### config.mk
export PLATFORM = asap7
export DESIGN_NAME = sram_arbiter
export DESIGN_NICKNAME = d
export VERILOG_FILES = /design/src/rtl/sram_arbiter_pkg.sv /design/src/rtl/sram_arbiter.sv
export SDC_FILE = /design/constraint.sdc
export NUM_CORES = 1
export LEC_CHECK = 0
export ABC_AREA = 1
export BUFFER_PORTS_ARGS = -buffer_cell BUFx2_ASAP7_75t_R
export CAP_MARGIN = 30
export CORE_MARGIN = 1
export CORE_UTILIZATION = 53
export CORNER = TC
export CTS_CLUSTER_DIAMETER = 8
export DETAILED_ROUTE_END_ITERATION = 10
export PLACE_DENSITY = 0.83
export SLEW_MARGIN = 5
export SYNTH_ARGS = -nofsm -noshare
export SYNTH_HDL_FRONTEND = slang
export SYNTH_SLANG_ARGS = --single-unit
### constraint.sdc
# times in ps, capacitances in fF
create_clock -name clk -period 680 [get_ports clk]
set_input_delay 34 -clock clk [delete_from_list [all_inputs] [get_ports clk]]
set_output_delay 34 -clock clk [all_outputs]
set_load 10 [all_outputs]
### src/rtl/sram_arbiter_pkg.sv
// Shared types and default sizing for the display/renderer SRAM arbiter.
package sram_arbiter_pkg;

  localparam int unsigned DEF_ADDR_W       = 20;
  localparam int unsigned DEF_DATA_W       = 32;
  localparam int unsigned DEF_STARVE_LIMIT = 8;

  typedef logic [DEF_ADDR_W-1:0] SramAddress_t;
  typedef logic [DEF_DATA_W-1:0] SramData_t;

  typedef enum logic [2:0] {
    IDLE = 3'd0,
    RD1  = 3'd1,
    RD2  = 3'd2,
    WR1  = 3'd3,
    WR2  = 3'd4
  } SramArbState_t;

endpackage

### src/rtl/sram_arbiter.sv
// Two-cycle async-SRAM arbiter: display scanout reads vs. renderer reads/writes.
// Optional renderer starvation guard enabled by defining SRAM_ARB_STARVE_GUARD_EN.
module sram_arbiter
  import sram_arbiter_pkg::*;
#(
  parameter int unsigned ADDR_W       = DEF_ADDR_W,
  parameter int unsigned DATA_W       = DEF_DATA_W,
  parameter int unsigned STARVE_LIMIT = DEF_STARVE_LIMIT
) (
  input  logic              clk,
  input  logic              rst,
  input  logic              disp_req,
  input  logic [ADDR_W-1:0] disp_addr,
  output logic              disp_ack,
  output logic [DATA_W-1:0] disp_rdata,
  input  logic              rend_req,
  input  logic              rend_wren,
  input  logic [ADDR_W-1:0] rend_addr,
  input  logic [DATA_W-1:0] rend_wdata,
  output logic              rend_ack,
  output logic [DATA_W-1:0] rend_rdata,
  output logic [ADDR_W-1:0] sram_addr,
  output logic [DATA_W-1:0] sram_dout,
  output logic              sram_doe,
  input  logic [DATA_W-1:0] sram_din,
  output logic              sram_ce_n,
  output logic              sram_oe_n,
  output logic              sram_we_n
);

  SramArbState_t state, nextState;
  logic ownerRend;
  logic arbSlot, dispElig, rendElig, grantDisp, grantRend, starve;
  logic ceNext, oeNext, weNext, doeNext, dispAckNext, rendAckNext;

  // A zero limit would make the guard hand every contested slot to the renderer.
  if (STARVE_LIMIT == 0) begin : gLimitCheck
    $error("STARVE_LIMIT must be nonzero");
  end

`ifdef SRAM_ARB_STARVE_GUARD_EN
  localparam int unsigned CNT_W = $clog2(STARVE_LIMIT + 1);
  logic [CNT_W-1:0] starveCnt;

  assign starve = (starveCnt >= CNT_W'(STARVE_LIMIT));

  // Counts display wins while the renderer is kept waiting.
  always_ff @(posedge clk or posedge rst) begin
    if (rst) begin
      starveCnt <= '0;
    end else if (grantRend || !rend_req) begin
      starveCnt <= '0;
    end else if (grantDisp && !starve) begin
      starveCnt <= starveCnt + CNT_W'(1);
    end
  end
`else
  assign starve = 1'b0;
`endif

  // Arbitration, next state and next registered strobes.
  always_comb begin
    nextState = state;
    grantDisp = 1'b0;
    grantRend = 1'b0;
    arbSlot   = (state == IDLE) || (state == RD2) || (state == WR2);
    // The requester in its ack cycle still holds req; keep it out of this round.
    dispElig  = disp_req && !((state == RD2) && !ownerRend);
    rendElig  = rend_req && !(((state == RD2) || (state == WR2)) && ownerRend);

    if (arbSlot) begin
      if (starve && rendElig)  grantRend = 1'b1;
      else if (dispElig)       grantDisp = 1'b1;
      else if (rendElig)       grantRend = 1'b1;
    end

    unique case (state)
      IDLE, RD2, WR2: begin
        if (grantDisp)      nextState = RD1;
        else if (grantRend) nextState = rend_wren ? WR1 : RD1;
        else                nextState = IDLE;
      end
      RD1:     nextState = RD2;
      WR1:     nextState = WR2;
      default: nextState = IDLE;
    endcase

    ceNext      = (nextState == IDLE);
    oeNext      = !((nextState == RD1) || (nextState == RD2));
    weNext      = (nextState != WR1);
    doeNext     = (nextState == WR1) || (nextState == WR2);
    dispAckNext = (state == RD1) && !ownerRend;
    rendAckNext = ((state == RD1) || (state == WR1)) && ownerRend;
  end

  always_ff @(posedge clk or posedge rst) begin
    if (rst) state <= IDLE;
    else     state <= nextState;
  end

  // Registered SRAM interface, acks and per-requester read data.
  always_ff @(posedge clk or posedge rst) begin
    if (rst) begin
      ownerRend  <= 1'b0;
      sram_ce_n  <= 1'b1;
      sram_oe_n  <= 1'b1;
      sram_we_n  <= 1'b1;
      sram_doe   <= 1'b0;
      sram_addr  <= '0;
      sram_dout  <= '0;
      disp_ack   <= 1'b0;
      rend_ack   <= 1'b0;
      disp_rdata <= '0;
      rend_rdata <= '0;
    end else begin
      sram_ce_n <= ceNext;
      sram_oe_n <= oeNext;
      sram_we_n <= weNext;
      sram_doe  <= doeNext;
      disp_ack  <= dispAckNext;
      rend_ack  <= rendAckNext;
      if (state == RD1) begin
        if (ownerRend) rend_rdata <= sram_din;
        else           disp_rdata <= sram_din;
      end
      if (grantDisp) begin
        ownerRend <= 1'b0;
        sram_addr <= disp_addr;
      end else if (grantRend) begin
        ownerRend <= 1'b1;
        sram_addr <= rend_addr;
        if (rend_wren) sram_dout <= rend_wdata;
      end
    end
  end

endmodule

### asap7_excerpts/config.mk
# Excerpt of asap7/config.mk
# The design's config.mk overrides what is set with ?=.
export DONT_USE_CELLS          = *x1p*_ASAP7* *xp*_ASAP7*
export DONT_USE_CELLS          += SDF* ICG*
export IO_PLACER_H             ?= M4
export IO_PLACER_V             ?= M5
export MIN_ROUTING_LAYER       ?= M2
export MIN_CLK_ROUTING_LAYER   ?= M4
export MAX_ROUTING_LAYER       ?= M7
### asap7_excerpts/tech.lef
# Excerpt of asap7/lef/asap7_tech_1x_201209.lef
LAYER M2
  TYPE ROUTING ;
  DIRECTION HORIZONTAL ;
  WIDTH 0.018 ;
  PITCH 0.045 0.036 ;
END M2
LAYER M3
  TYPE ROUTING ;
  DIRECTION VERTICAL ;
  PITCH 0.036 ;
  WIDTH 0.018 ;
END M3
LAYER M4
  TYPE ROUTING ;
  DIRECTION HORIZONTAL ;
  PITCH 0.048 ;
  WIDTH 0.024 ;
END M4
LAYER M5
  TYPE ROUTING ;
  DIRECTION VERTICAL ;
  PITCH 0.048 ;
  WIDTH 0.024 ;
END M5
LAYER M6
  TYPE ROUTING ;
  DIRECTION HORIZONTAL ;
  PITCH 0.064 ;
  WIDTH 0.032 ;
END M6
LAYER M7
  TYPE ROUTING ;
  DIRECTION VERTICAL ;
  PITCH 0.064 ;
  WIDTH 0.032 ;
  TYPE ROUTING ;
  DIRECTION VERTICAL ;
END M7
# Excerpt of asap7/lef/asap7sc7p5t_28_R_1x_220121a.lef
SITE asap7sc7p5t
  CLASS CORE ;
  SIZE 0.054 BY 0.270 ;
END asap7sc7p5t
### asap7_excerpts/setRC.tcl
# Excerpt of asap7/setRC.tcl
# Resistance in kohm and capacitance in fF, per um of wire. Final timing uses extracted values instead.
set_layer_rc -layer M2 -resistance 4.62311E-02 -capacitance 1.84542E-01
set_layer_rc -layer M3 -resistance 3.63251E-02 -capacitance 1.53955E-01
set_layer_rc -layer M4 -resistance 2.03083E-02 -capacitance 1.89434E-01
set_layer_rc -layer M5 -resistance 1.93005E-02 -capacitance 1.71593E-01
set_layer_rc -layer M6 -resistance 1.18619E-02 -capacitance 1.76146E-01
set_layer_rc -layer M7 -resistance 1.25311E-02 -capacitance 1.47030E-01
set_wire_rc -signal -resistance 3.23151E-02 -capacitance 1.73323E-01
set_wire_rc -clock -resistance 5.13971E-02 -capacitance 1.44549E-01
### asap7_excerpts/cells.lib
/* An excerpt, not the whole library; the values are those that the flow read. It holds, for a
   selection of cell families, the type with the most instances after synthesis of run 1. It also
   covers part of the worst setup path after synthesis of run 1. Some of that path's arcs have their
   delay table, with only the index points near the path's slews and loads. The other tables are
   samples, cut to their first index points. Units and nominal conditions, the same in each file,
   are given once. Everything else is left out. */
/* asap7/lib/NLDM/asap7sc7p5t_INVBUF_RVT_TT_nldm_220122.lib.gz */
library (asap7sc7p5t_INVBUF_RVT_TT_nldm_211120) {
  delay_model : table_lookup;
  capacitive_load_unit (1,ff);
  leakage_power_unit : "1pW";
  time_unit : "1ps";
  voltage_unit : "1V";
  input_threshold_pct_fall : 50;
  input_threshold_pct_rise : 50;
  nom_temperature : 25;
  nom_voltage : 0.7;
  output_threshold_pct_fall : 50;
  output_threshold_pct_rise : 50;
  slew_lower_threshold_pct_fall : 10;
  slew_lower_threshold_pct_rise : 10;
  slew_upper_threshold_pct_fall : 90;
  slew_upper_threshold_pct_rise : 90;
  operating_conditions (PVT_0P7V_25C) {
    process : 1;
    temperature : 25;
    voltage : 0.7;
  }
  lu_table_template (delay_template_7x7_x1) {
    variable_1 : input_net_transition;
    variable_2 : total_output_net_capacitance;
  }
  cell (BUFx6f_ASAP7_75t_R) {
    area : 0.1458;
    pin (Y) {
      direction : output;
      function : "A";
      timing () {
        related_pin : "A";
        timing_sense : positive_unate;
        timing_type : combinational;
        cell_fall (delay_template_7x7_x1) {
          index_1 ("10, 20");
          index_2 ("5.76, 11.52");
          values ( \
            "19.9362, 23.7036", \
            "23.4789, 27.2467" \
          );
        }
      }
    }
    pin (A) {
      direction : input;
      capacitance : 1.20287;
    }
  }
  cell (INVx1_ASAP7_75t_R) {
    area : 0.04374;
    leakage_power () {
      value : 51.1588;
    }
    pin (Y) {
      direction : output;
      function : "!A";
    }
    pin (A) {
      direction : input;
      capacitance : 0.619928;
    }
  }
  cell (INVx2_ASAP7_75t_R) {
    area : 0.05832;
    pin (Y) {
      direction : output;
      function : "!A";
      timing () {
        related_pin : "A";
        timing_sense : negative_unate;
        timing_type : combinational;
        cell_rise (delay_template_7x7_x1) {
          index_1 ("40, 80");
          index_2 ("1.44, 2.88");
          values ( \
            "14.8689, 20.0835", \
            "20.0249, 27.2426" \
          );
        }
      }
    }
    pin (A) {
      direction : input;
      capacitance : 1.19281;
    }
  }
}
/* asap7/lib/NLDM/asap7sc7p5t_OA_RVT_TT_nldm_211120.lib.gz */
library (asap7sc7p5t_OA_RVT_TT_nldm_211120) {
  lu_table_template (delay_template_7x7_x1) {
    variable_1 : input_net_transition;
    variable_2 : total_output_net_capacitance;
  }
  cell (OAI21x1_ASAP7_75t_R) {
    area : 0.11664;
    leakage_power () {
      value : 140.085;
    }
    pin (Y) {
      direction : output;
      function : "(!A1 * !A2) + (!B)";
      timing () {
        related_pin : "A2";
        timing_sense : negative_unate;
        timing_type : combinational;
        cell_rise (delay_template_7x7_x1) {
          index_1 ("10, 20, 40");
          index_2 ("0.72, 1.44, 2.88, 5.76, 11.52");
          values ( \
            "11.6909, 14.5349, 20.1832, 31.3675, 53.6559", \
            "14.1583, 17.2087, 22.8561, 34.0502, 56.3046", \
            "17.7709, 21.4119, 27.9083, 39.3948, 61.8334" \
          );
        }
      }
    }
    pin (A1) {
      direction : input;
      capacitance : 1.1124;
    }
    pin (A2) {
      direction : input;
      capacitance : 0.952497;
    }
    pin (B) {
      direction : input;
      capacitance : 1.25069;
    }
  }
}
/* asap7/lib/NLDM/asap7sc7p5t_SEQ_RVT_TT_nldm_220123.lib */
library (asap7sc7p5t_SEQ_RVT_TT_nldm_220123) {
  lu_table_template (delay_template_7x7) {
    variable_1 : input_net_transition;
    variable_2 : total_output_net_capacitance;
  }
  power_lut_template (passive_power_template_7x1) {
    variable_1 : input_transition_time;
  }
  cell (DFFASRHQNx1_ASAP7_75t_R) {
    area : 0.37908;
    leakage_power () {
      value : 288.555;
    }
    pin (QN) {
      direction : output;
      function : "IQN";
      timing () {
        related_pin : "CLK";
        timing_sense : non_unate;
        timing_type : rising_edge;
        cell_fall (delay_template_7x7) {
          index_1 ("5, 10");
          index_2 ("2.88, 5.76, 11.52");
          values ( \
            "67.2161, 80.6453, 102.26", \
            "68.9454, 82.3745, 103.994" \
          );
        }
      }
    }
    pin (CLK) {
      direction : input;
      capacitance : 0.462899;
      internal_power () {
        when : "(!D * !RESETN * !SETN * !QN)";
        rise_power (passive_power_template_7x1) {
          index_1 ("5, 10, 20");
          values ( \
            "0.267014, 0.264108, 0.259228" \
          );
        }
      }
    }
    pin (D) {
      direction : input;
      capacitance : 0.561679;
    }
    pin (RESETN) {
      direction : input;
      capacitance : 0.73979;
    }
    pin (SETN) {
      direction : input;
      capacitance : 1.07945;
    }
    ff (IQN,IQNN) {
      clear : "!SETN";
      clocked_on : "CLK";
      next_state : "!D";
      preset : "!RESETN";
    }
  }
}
/* asap7/lib/NLDM/asap7sc7p5t_SIMPLE_RVT_TT_nldm_211120.lib.gz */
library (asap7sc7p5t_SIMPLE_RVT_TT_nldm_211120) {
  lu_table_template (delay_template_7x7_x1) {
    variable_1 : input_net_transition;
    variable_2 : total_output_net_capacitance;
  }
  cell (NAND2x1_ASAP7_75t_R) {
    area : 0.08748;
    pin (Y) {
      direction : output;
      function : "(!A) + (!B)";
      timing () {
        related_pin : "B";
        timing_sense : negative_unate;
        timing_type : combinational;
        cell_fall (delay_template_7x7_x1) {
          index_1 ("5, 10, 20, 40");
          index_2 ("0.72, 1.44, 2.88, 5.76");
          values ( \
            "6.5223, 8.65977, 12.8212, 21.0656", \
            "8.14373, 10.2745, 14.4145, 22.6994", \
            "10.2158, 13.1088, 17.7457, 25.9856", \
            "12.9037, 16.8992, 23.1671, 32.7547" \
          );
        }
      }
    }
    pin (A) {
      direction : input;
      capacitance : 0.990183;
    }
    pin (B) {
      direction : input;
      capacitance : 0.990331;
    }
  }
  cell (OR2x2_ASAP7_75t_R) {
    area : 0.08748;
    pin (Y) {
      direction : output;
      function : "(A) + (B)";
      timing () {
        related_pin : "B";
        timing_sense : positive_unate;
        timing_type : combinational;
        cell_fall (delay_template_7x7_x1) {
          index_1 ("20, 40, 80");
          index_2 ("1.44, 2.88");
          values ( \
            "27.3217, 30.7461", \
            "33.2661, 36.7419", \
            "41.655, 45.286" \
          );
        }
      }
    }
    pin (A) {
      direction : input;
      capacitance : 0.506717;
    }
    pin (B) {
      direction : input;
      capacitance : 0.520764;
    }
  }
}
Word level (Yosys, flattened, before mapping)
Index checks and enable logic that the tools add are counted.
- input bits: 109
- word-level logic and storage cells: 59
- register bits: 126
- equality and inequality tests: 9
- multiplexer cells: 13
- reductions and logical operators: 23
- bitwise logic cells: 2
- operators with widths (operator ; number):
    $mux 20 ; 2
    $eq 3x2->1 const B ; 4
    $pmux 3 s3 ; 1
    $mux 1 ; 7
    $eq 3x1->1 const B ; 2
    $eq 3x3->1 const B ; 2
    $logic_and 1x1->1 ; 6
    $logic_not 3->1 ; 2
    $logic_or 1x1->1 ; 6
    $mux 2 ; 3
    $logic_not 1->1 ; 4
    $reduce_and 2->1 ; 2
    $ne 3x2->1 const B ; 1
    $reduce_and 3->1 ; 1
    $reduce_or 3->1 ; 1
    $not 1->1 ; 2
    $reduce_bool 2->1 ; 1

Logic depth before layout (Yosys ltp)
Gate-level depths: netlist of run 1.
- depth in word-level cells: 14
- gate-level depth with buffers: 8

Worst setup path after synthesis of run 1
Ideal clock, no wire load.
- path kind: register to register
- from: register state[1]
- to: register sram_dout[10]
- arrival time: 240.1 ps
- stages on the path, launching flop included: 9
- setup slack: 417.1 ps
- clock period less this slack: 262.9 ps
- required time: 657.1 ps
- setup time: 22.9 ps
- path buffers: 2
- cell sequence: DFFASRHQNx1 -> INVx2 -> NAND2x1 -> OAI21x1 -> NAND2x1 -> OR2x2 -> BUFx6f -> BUFx6f -> OAI21x1
- longest elaborated chain between the ends: 9
- RTL lines (what ; line ; RTL):
    start: declaration ; sram_arbiter.sv:31 ; SramArbState_t state, nextState;
    start signal: assignment ; sram_arbiter.sv:98 ; else state <= nextState;
    $eq 3x2->1 / $eq 3x3->1 (equally long branches) ; sram_arbiter.sv:66, sram_arbiter.sv:68, sram_arbiter.sv:69 ;
    $logic_or 1x1->1 ; sram_arbiter.sv:69 ; rendElig = rend_req && !(((state == RD2) || (state == WR2)) && ownerRend);
    $logic_and 1x1->1 ; sram_arbiter.sv:69 ;
    $logic_not 1->1 ; sram_arbiter.sv:69 ;
    $logic_and 1x1->1 ; sram_arbiter.sv:69 ;
    $mux 1 ; sram_arbiter.sv:74 ; else if (rendElig) grantRend = 1'b1;
    $mux 1 ; sram_arbiter.sv:73 ; else if (dispElig) grantDisp = 1'b1;
    $mux 1 ; sram_arbiter.sv:71 ; if (arbSlot) begin
    $reduce_and 3->1 (no source line) (*) ; - ;
    end signal: assignment ; sram_arbiter.sv:132 ; if (rend_wren) sram_dout <= rend_wdata;
    end: declaration ; sram_arbiter.sv:23 ; output logic [DATA_W-1:0] sram_dout,
Every way passes the cells marked *; elsewhere a longest branch is shown, timed or not.
A chain may end at the register's enable or synchronous reset.

Worst setup path after layout of run 1
- from: register state[2]
- to: register sram_addr[5]
- longest elaborated chain between the ends: 9
- RTL lines (what ; line ; RTL):
    $eq 3x2->1 / $eq 3x3->1 (equally long branches) ; sram_arbiter.sv:66, sram_arbiter.sv:68, sram_arbiter.sv:69 ;
    $logic_or 1x1->1 ; sram_arbiter.sv:69 ;
    $logic_and 1x1->1 ; sram_arbiter.sv:69 ;
    $logic_not 1->1 ; sram_arbiter.sv:69 ;
    $logic_and 1x1->1 ; sram_arbiter.sv:69 ;
    $mux 1 ; sram_arbiter.sv:74 ;
    $mux 1 ; sram_arbiter.sv:73 ;
    $mux 1 ; sram_arbiter.sv:71 ;
    $reduce_bool 2->1 (no source line) ; - ;
    end signal: assignment ; sram_arbiter.sv:128 ; sram_addr <= disp_addr;
    end signal: assignment ; sram_arbiter.sv:131 ; sram_addr <= rend_addr;
    end: declaration ; sram_arbiter.sv:22 ; output logic [ADDR_W-1:0] sram_addr,
Several ways; a longest one is shown, not always the timed one.

Cells and area after synthesis of run 1, for the excerpt's cell types
- instances and area (cell ; number ; area of all instances (µm²)):
    INVx1 ; 234 ; 10.235
    DFFASRHQNx1 ; 126 ; 47.764
    OAI21x1 ; 108 ; 12.597
    NAND2x1 ; 45 ; 3.937
    BUFx6f ; 4 ; 0.583
    INVx2 ; 3 ; 0.175
    OR2x2 ; 1 ; 0.087
    other types (13) ; 197 ; 17.394
    all cells ; 718 ; 92.773

Worst setup path after synthesis of run 1, arc by arc
Ideal clock, no wire load.
- path kind: register to register
- clock arrival at the launching flip-flop: 0.0 ps
- arcs (cell ; timing arc ; transitions ; slew at the input (ps) ; fanout ; load capacitance (fF) ; arc delay (ps)):
    DFFASRHQNx1 ; CLK -> QN ; rise -> fall ; 0.0 ; 6 ; 4.87 ; 74.7
    INVx2 ; A -> Y ; fall -> rise ; 50.8 ; 2 ; 1.54 ; 16.7
    NAND2x1 ; B -> Y ; rise -> fall ; 18.9 ; 1 ; 0.95 ; 10.9
    OAI21x1 ; A2 -> Y ; fall -> rise ; 12.4 ; 4 ; 3.02 ; 21.4
    NAND2x1 ; B -> Y ; rise -> fall ; 34.6 ; 6 ; 4.03 ; 25.4
    OR2x2 ; B -> Y ; fall -> fall ; 32.7 ; 1 ; 1.20 ; 30.5
    BUFx6f ; A -> Y ; fall -> fall ; 11.0 ; 9 ; 10.46 ; 23.4
    BUFx6f ; A -> Y ; fall -> fall ; 16.5 ; 10 ; 9.52 ; 24.7
    OAI21x1 ; A2 -> Y ; fall -> rise ; 15.6 ; 1 ; 0.56 ; 12.4
- arrival time: 240.1 ps
- required time: 657.1 ps
- setup slack: 417.1 ps

==> out/results.txt, run 1 <==
Cell Pwr Density: 12200 nW/um^2
Final worst-path cycle share: 65.6%
Clock latency on the worst-skew pair: 83 ps
Initial DRC Count: 191
Clk pin slew, worst setup/hold paths: 16 ps
Starting Density: 54.3%
Setup TNS: 0 ps
Post-Syn Area per Cell: 0.129 um^2
Critical path class: reg2reg
Number of port buffers: 230
Slew @ Worst Pin: 227 ps
ANT nets after route: 0
Crit path cell chain: OA21x2 > INVx2 > AOI21x1 > BUFx6f > NAND2x1 > OAI21x1 > BUFx2
Sequential-to-total area share from yosys stat: 51.5%
Largest net degree at the start of global routing: 66
GR Util All Layers: 11.6%
Worst setup SP type: register
Number of CTS-inserted buffers: 17
Layout area overhead: 41.3%
Die X-Extent: 15.2 um
CTS tree: done
Post-Route WL: 2.22 mm
Final nets: 1322
Synth async-reset ratio: 100%
# IOs: 231
CP max stage delay: 98 ps
Mapped Cells: 718
Min-delay worst type: in2reg
CTS Buffer Depth: 2
Most used flip-flop cell after synthesis: DFFASRHQNx1
Worst EP arrival: 510 ps
Die Ht: 15.2 um
ANT cells: 0
Peak Freq: 2240 MHz
Root Driver: BUFx4
Cell area after synthesis: 92.8 um^2
Hold Violations, Final: 0
Yosys reg bits: 126
Vias: 7712
Die area: 232 um^2
Row count: 48
Worst setup EP type: register
Slew Limit Headroom: 28.9%
Post-CTS Resized: 0
DP Cell Count: 1140
H-tree depth: 4
GP Congestion: 0.554
Final min period: 446 ps
RSZ-0062 raised after global routing: false
Most frequent cells in the layout: 380 x BUFx2, 233 x INVx1, 126 x DFFASRHQNx1, 126 x TIEHIx1, 108 x OAI21x1
First-pass GRT wire length: 3.48 mm
Commonest non-fill, non-tap cell in the layout: BUFx2
Vias in the first global route: 7493
Via/cell ratio: 5.84
Final Setup Violations: 0
Warnings from Yosys: 1
Core area: 171 um^2
DR pass1 iterations: 3
Drc violations: 0
Skew final: 4.90 ps
Share of layout cells above drive strength 1: 35.2%
Status: completed
Critical path fanouts, max: 24
Routed len/inst: 1.68 um
Max cap viols: 0
Slowest CP cell: AOI21x1
Fin cells: 1321
P_leak: 85.2 nW
Clock sink count: 126
Post-DP HPWL: 1.43 mm
Grt ovf: 0
Pins Over Slew Limit: 0
Netlist cell types: 20
Required time of the critical path: 744 ps
Max IR drop VDD: 0.00392 V
## registers in the layout, indices dropped and copies added (netlist names), 3 cells and up
signal and flops:
rend_rdata 32, state 3, disp_rdata 32, sram_addr 20
sram_dout 32
## repair_timing
action	4_1_cts	5_1_grt
hold buffers	142	8
setup buffers	0	0
setup endpoints to repair	0	0
endpoints found under the hold margin	171	12
## report_power, final
part	internal, mW	switching (mW)	total (mW)
logic	0.268	0.710	0.978
clock network	0.121	0.0973	0.218
registers	0.372	0.0368	0.409
total	0.761	0.844	1.61
## Yosys cell counts, types with 3 or more instances
library cell,count,area (um^2)
INVx1,234,10.2
DFFASRHQNx1,126,47.8
OAI21x1,108,12.6
NOR2x1,65,5.69
AO21x1,64,5.60
NAND2x1,45,3.94
BUFx2,26,1.90
AND3x1,23,2.01
BUFx3,6,0.525
BUFx6f,4,0.583
NAND2x2,4,0.583
AOI21x1,3,0.350
INVx2,3,0.175
## worst paths after layout
check                               start        endpoint  slack, ps  depth (start not counted)
max                              state[2]    sram_addr[5]        234                          7
min                        rend_wdata[27]   sram_dout[27]          3                          5
max reg2reg                      state[2]    sram_addr[5]        234                          7
min reg2reg                 sram_dout[25]   sram_dout[25]         66                          3
max in group asynchronous             rst  rend_rdata[18]        485                          5
min in group asynchronous             rst   sram_addr[14]         22                          4
## area by class of cell
type / count / area [um^2]
Tie cell: 126 / 5.51
Timing Repair Buffer: 388 / 28.5
Sequential cell: 126 / 47.8
Fill cell: 768 / 39.6
Multi-Input combinational cell: 317 / 31.3
Tap cell: 96 / 2.80
Clock buffer: 19 / 3.72
Clock inverter: 12 / 1.08
Inverter: 237 / 10.4
## through the flow
stage / hold slack, ps / total power, mW / cell area (um^2) / util [%] / setup WS, ps
2_1_floorplan: 38.3 / 1.19 / 98.2 / - / 163
3_3_place_gp: 55.7 / 1.34 / 115 / 67.4 / 246
3_5_place_dp: 56.0 / 1.35 / 115 / 67.6 / 259
4_1_cts: 0.0689 / 1.60 / 131 / 76.4 / 240
5_1_grt: -0.00509 / 1.65 / 131 / 76.8 / 216
6_report: 3.20 / 1.61 / 131 / 76.8 / 234
## logic make-up after synthesis
| group | share of synthesized area, % |
|---|---|
| DFF | 51.5 |
| other | 0.0471 |
| buffers and inverters | 14.7 |
| and+or+nand+nor | 13.5 |
| AOI/OAI and AO/OA | 20.3 |
## critical path, delay by kind of cell (launching register included)
family	cells	cell delay [ps]
AOI/OAI and AO/OA	3	183
buffers and inverters	3	139
DFF	1	79
and+or+nand+nor	1	14
## routing by layer
layer	GRT usage [%]	vias up	routed length [um]
M1	-	2955	-
M2	24.7	4003	703
M3	23.3	620	1090
M4	4.88	134	319
M5	4.38	0	108
M6	0	0	0
M7	0	-	0
Power figures use the tool's default switching activity.
==> inputs of run 2 (changes only) <==
Clock period 680 ps to 425 ps, I/O delays scaled along.
==> run 2 against run 1 <==
Net effect:
- clock skew fell by 0.24 ps
- flip-flop and latch count stayed put
- non-clock buffer count grew 98
- maximum frequency up 24%
- setup slack got worse by 170 ps
- wire length is 15% higher
- sequential share of layout area decreased by 2.0 points
- clock power rose by 65%
- final cell count up 7.5%
- via count rose by 11%
==> out/results.txt, run 2 (synthesis results as in run 1) <==
Status: completed
Core area: 171 um^2 (unchanged)
P_leak: 92.9 nW (+9.1%)
# IOs: 231 (unchanged)
Worst EP arrival: 433 ps (-77 ps)
Fill cells: 659 (-14%)
GP Congestion: 0.571 (+3.1%)
WL M4: 372 um (+17%)
Hold Violations, Final: 0 (unchanged)
CTS Buffer Depth: 2 (unchanged)
Die Ht: 15.2 um (unchanged)
DR pass1 iterations: 4 (+1)
Min-delay src: rend_wdata[20]
FF-to-FF End: sram_addr[18]
Reg-to-reg slack, setup: 66 ps (-167 ps)
Min-delay worst type: in2reg
Post-Route WL: 2.55 mm (+15%)
Final Setup Violations: 0 (unchanged)
Clock sink count: 126 (unchanged)
Hold path endpoint: sram_dout[20]
Vias in the first global route: 8351 (+11%)
Final worst-path cycle share: 84.4% (+19 points)
Final nets: 1420 (+7.4%)
Critical path class: reg2reg
Setup TNS: 0 ps (unchanged)
Layout area overhead: 49.7%
Peak Freq: 2790 MHz (+24%)
First-pass GRT wire length: 4.00 mm (+15%)
Die area: 232 um^2 (unchanged)
ANT nets after route: 0 (unchanged)
Max IR drop VDD: 0.00584 V (+49%)
Skew final: 4.66 ps (-0.243 ps)
GR Util All Layers: 13.5% (+1.9 points)
Biggest regs: disp_rdata: 32 flops, rend_rdata: 32 flops, sram_dout: 32 flops
Grt ovf: 0 (unchanged)
Post-CTS setup repair buffer count: 0 (unchanged)
Worst R2R Path Depth: 5 (-2)
Most frequent cells in the layout: 475 x BUFx2, 233 x INVx1, 126 x DFFASRHQNx1, 126 x TIEHIx1, 108 x OAI21x1
Root Driver: BUFx4
Via/cell ratio: 6.02 (+3.1%)
Share of layout cells above drive strength 1: 40.0% (+4.8 points)
Overall Power: 2.61 mW (+63%)
H-tree depth: 4 (unchanged)
Worst setup EP type: register
Max cap viols: 0 (unchanged)
Clk pin slew, worst setup/hold paths: 16 ps (about the same)
Cell Pwr Density: 18800 nW/um^2 (+54%)
Starting Density: 54.3% (unchanged)
Post-route core utilization: 81.3% (+4.6 points)
Vias: 8550 (+11%)
Die X-Extent: 15.2 um (unchanged)
Worst r2r src: state[2]
Drc violations: 0 (unchanged)
Row count: 48 (unchanged)
Commonest non-fill, non-tap cell in the layout: BUFx2
Pins Over Slew Limit: 0 (unchanged)
Initial DRC Count: 278 (+46%)
Required time of the critical path: 500 ps (-244 ps)
Number of CTS-inserted buffers: 17 (unchanged)
ANT cells: 0 (unchanged)
M2 Wirelength: 719 um (+2.3%)
Slew @ Worst Pin: 229 ps (+2.02 ps)
Number of port buffers: 230 (unchanged)
CTS tree: done
M3 WL: 1.32 mm (+22%)
Final min period: 359 ps (-87.7 ps)
Worst setup SP type: register
Routed len/inst: 1.80 um (+6.9%)
Critical path fanouts, max: 24 (unchanged)
Slew Limit Headroom: 28.3% (-0.63 points)
Hold Crit Depth: 6 (+1)
Largest net degree at the start of global routing: 66 (unchanged)
RSZ-0062 raised after global routing: false
Clock latency on the worst-skew pair: 82 ps (about the same)
Post-DP HPWL: 1.48 mm (+3.3%)
## run 2: worst max-delay path: stages, from the launching register on
cell,delay [ps]
DFFASRHQNx1,79
OA21x2,75
OAI21x1,109
NAND2x1,45
OAI21x1,17
BUFx2,22
## run 2: worst max path at each step
stage / end / startpoint / cells after the start
after floorplan: sram_ce_n / rst / 1
after global placement: sram_addr[1] / state[1] / 4
after detailed placement: sram_addr[5] / state[2] / 4
after CTS: sram_addr[0] / state[2] / 5
after global routing: sram_addr[18] / state[2] / 5
final: sram_addr[18] / state[2] / 5
## run 2: power breakdown
| group | switching, mW | leakage (nW) | internal, mW |
|---|---|---|---|
| registers | 0.0615 | 21.5 | 0.595 |
| logic | 1.16 | 64.4 | 0.441 |
| clock network | 0.155 | 7.05 | 0.205 |
| total | 1.37 | 92.9 | 1.24 |
## run 2: final cells by class
type / count / area [um^2] / area share [%]
clock buffer: 21 / 3.99 / 2.88
inverter: 237 / 10.4 / 7.52
sequential: 126 / 47.8 / 34.4
tie: 126 / 5.51 / 3.97
multi-input combinational: 317 / 31.3 / 22.5
timing repair buffer: 486 / 35.9 / 25.8
clock inverter: 11 / 1.20 / 0.861
tap: 96 / 2.80 / 2.02
## run 2: what timing repair did
item                                   4_1_cts  5_1_grt
endpoints found under the hold margin      153        8
gates resized for setup                      0        0
hold buffers                               236        8
## run 2: through the flow
stage / cells / area [um^2] / hold slack [ps] / setup WS, ps
global placement: 1144 / 116 / 43.1 / 102
floorplan: 843 / 98.3 / 25.6 / 161
finish: 1420 / 139 / 2.95 / 66.5
detailed placement: 1144 / 116 / 43.3 / 94.8
global route: 1420 / 139 / 0.0607 / 56.7
CTS: 1412 / 138 / -4.52 / 70.4
## run 2: routing by layer
metal  GRT usage [%]  vias up  share of wire, %
M1                 -     3152                 -
M5              4.31        2               5.2
M2              26.7     4404                28
M4              5.26      160                15
M3              29.7      832                52
M7                 0        -                 0
M6                 0        0             0.078
==> inputs of run 3 (changes only) <==
Settings changed: ABC_AREA 1 to 0, CORE_UTILIZATION 53 to 52, PLACE_DENSITY 0.83 to 0.82.
Clock period 425 ps to 330 ps, I/O delays scaled along.
==> run 3 against run 2 <==
Net effect:
- the flow now finishes with violations (hold timing)
- critical path depth shrank 1
- power grew 35%
- via count shrank 3.5%
- final cell count shrank 8.0%
- highest routed layer is now M7
- maximum frequency grew 13%
- global-route usage shrank 0.44 points
- hold slack lost 8.9 ps
- die area shrank 3.5%
- clock power grew 26%
- first-iteration DRC count shrank 31%
- clock skew grew 1.1 ps
- design area shrank 3.1%
- largest cell class unchanged
==> out/results.txt, run 3 <==
Die area: 224 um^2 (-3.5%)
Clock group share of total power: 12.8% (-1.0 points)
Design area: 135 um^2 (-3.1%)
Warnings from Yosys: 1 (unchanged)
Required time of the critical path: 389 ps (-111 ps)
Cell Pwr Density: 26300 nW/um^2 (+40%)
Count leader, synth: INVx1
Int Power: 1.81 mW (+46%)
ANT nets after route: 0 (unchanged)
Failing checks: hold timing
Commonest non-fill, non-tap cell in the layout: BUFx2
Layout area overhead: 54.0%
DP Cell Count: 1016 (-11%)
Yosys reg bits: 126 (unchanged)
Peak Freq: 3150 MHz (+13%)
First-pass GRT wire length: 3.79 mm (-5.1%)
Row count: 47 (-2.1%)
Worst setup EP type: register
Reg-to-reg slack, setup: 13 ps (-54 ps)
Flop pwr share: 26.4% (+1.3 points)
Post-Route WL: 2.47 mm (-3.3%)
Worst r2r src: state[0]
Synth async-reset ratio: 100% (unchanged)
Comb pwr share: 60.8% (-0.3 points)
Adder-Cell Fraction of Synth Area: 0% (unchanged)
CTS Buffer Depth: 2 (unchanged)
Largest net degree at the start of global routing: 55 (-17%)
Largest family of logic cells by synthesized area: compound AO/OA/AOI/OAI gates
Synth area leaders: DFFASRHQNx1 55%, OA21x2 11%, INVx1 6.5%
Sequential-to-total area share from yosys stat: 54.7% (+3.2 points)
Cell area after synthesis: 87.3 um^2 (-5.9%)
Fill cells: 667 (+1.2%)
H-tree depth: 4 (unchanged)
Worst setup SP type: register
Netlist cell types: 19 (-5.0%)
Final nets: 1310 (-7.7%)
Post-synthesis compound-gate area fraction: 21.1% (+0.85 points)
Grt ovf: 0 (unchanged)
Vias: 8249 (-3.5%)
Most frequent cells after synthesis: 130 x INVx1, 126 x DFFASRHQNx1, 97 x OA21x2
Most used flip-flop cell after synthesis: DFFASRHQNx1
Dominant cell type by area after synthesis: DFFASRHQNx1
Max cap viols: 0 (unchanged)
Net Switching: 1.73 mW (+26%)
Final Setup Violations: 0 (unchanged)
Critical path class: reg2reg
Most frequent cells in the layout: 490 x BUFx2, 129 x INVx1, 126 x DFFASRHQNx1, 126 x TIEHIx1, 97 x OA21x2
Via/cell ratio: 6.31 (+4.8%)
Post-DP HPWL: 1.43 mm (-3.6%)
Worst EP arrival: 376 ps (-57 ps)
Routed len/inst: 1.89 um (+5.1%)
Synth top area share: 54.7% (+3.2 points)
RSZ-0062 raised after global routing: false
XOR/XNOR share of the synthesized area: 0% (unchanged)
DR pass1 iterations: 4 (unchanged)
Simple-gate area share of the yosys netlist: 13.7% (+0.24 points)
Post-Syn Area per Cell: 0.147 um^2 (+14%)
Number of CTS-inserted buffers: 17 (unchanged)
CTS tree: done
FF-to-FF End: sram_we_n
Sw Ratio: 48.9% (-3.6 points)
Critical path fanouts, max: 35 (+46%)
Clock latency on the worst-skew pair: 83 ps (about the same)
Number of port buffers: 230 (unchanged)
Post-CTS Hold Fix Bufs: 210 (-11%)
Initial DRC Count: 193 (-31%)
Final hold slack: -5.96 ps (-8.91 ps)
Die X-Extent: 15.0 um (-1.8%)
Starting Density: 53.3% (-1.0 points)
Post-CTS Resized: 0 (unchanged)
Pins Over Slew Limit: 0 (unchanged)
Biggest regs: disp_rdata: 32 flops, rend_rdata: 32 flops, sram_dout: 32 flops
Fin cells: 1307 (-8.0%)
ANT cells: 0 (unchanged)
Die Ht: 15.0 um (-1.8%)
Max IR drop VDD: 0.00774 V (+33%)
Status: finished with violations
Slew Limit Headroom: 37.0% (+8.7 points)
Clk pin slew, worst setup/hold paths: 15 ps (about the same)
Skew final: 5.81 ps (+1.15 ps)
Clock sink count: 126 (unchanged)
Setup WS pre-CTS: 26.0 ps (-68.8 ps)
Worst Slack Setup Final: 12.6 ps (-53.9 ps)
Root Driver: BUFx4
Post-CTS setup repair buffer count: 0 (unchanged)
Share of layout cells above drive strength 1: 55.5% (+15 points)
Hold Violations, Final: 9 (+9)
Vias in the first global route: 7789 (-6.7%)
Final min period: 317 ps (-41.1 ps)
GP Congestion: 0.577 (+1.0%)
Core area: 164 um^2 (-4.1%)
Mapped Cells: 593 (-17%)
Placed Area: 111 um^2 (-4.6%)
P_leak: 96.4 nW (+3.7%)
Worst R2R Path Depth: 4 (-1)
Min-delay worst type: in2async
# IOs: 231 (unchanged)
GR Util All Layers: 13.1% (-0.44 points)
Drc violations: 0 (unchanged)
Final worst-path cycle share: 96.2% (+12 points)
Setup TNS: 0 ps (unchanged)
Slew @ Worst Pin: 202 ps (-27.8 ps)
## run 3: critical path: stages (launching register included)
cell	delay, ps
DFFASRHQNx1	73
INVx1	33
OA31x2	65
NOR3x2	74
INVx1	37
## run 3: layout make-up
cell class              instances  area (um^2)  share of cell area, %
repair buffers                506         37.4                   27.8
well taps                      94         2.74                   2.04
flip-flops and latches        126         47.8                   35.5
multi-input cells             294         30.4                   22.6
clock inverters                12         1.24                  0.921
clock buffers                  19         3.78                   2.81
tie cells                     126         5.51                   4.10
inverters                     130         5.72                   4.25
## run 3: worst max-delay path by stage
| stage | slack [ps] | to | from |
|---|---|---|---|
| finish | 13 | sram_we_n | state[0] |
| global route | 1 | sram_we_n | state[0] |
| CTS | 21 | sram_we_n | state[0] |
| detailed placement | 26 | sram_oe_n | state[0] |
| global placement | 29 | sram_oe_n | state[0] |
| floorplan | 71 | sram_ce_n | rst |
## run 3: kinds of logic after synthesis
logic type | count (synthesis)
flops | 126
buf+inv | 172
simple gates | 129
compound gates | 165
other cells | 1
## run 3: power by group through the flow
stage | Combinational [mW] | Sequential (mW) | Clock, mW
3_3_place_gp | 1.93 | 0.934 | 0
6_report | 2.15 | 0.933 | 0.452
2_1_floorplan | 1.61 | 0.922 | 0
5_1_grt | 2.22 | 0.944 | 0.469
3_5_place_dp | 1.94 | 0.937 | 0
4_1_cts | 2.12 | 0.929 | 0.453
## run 3: routing by layer
layer  vias up  GRT usage [%]  wire [um]
M4         167           4.89        327
M7           -              0          6
M6           4              0          0
M2        4304           26.8        738
M3         786           26.8       1240
M5           6           5.80        158
M1        2982              -          -
## run 3: through the flow
step | total power, mW | utilization [%]
global placement | 2.87 | 67.5
global route | 3.63 | 82.1
finish | 3.54 | 82.1
floorplan | 2.54 | -
detailed placement | 2.88 | 67.5
CTS | 3.50 | 79.9
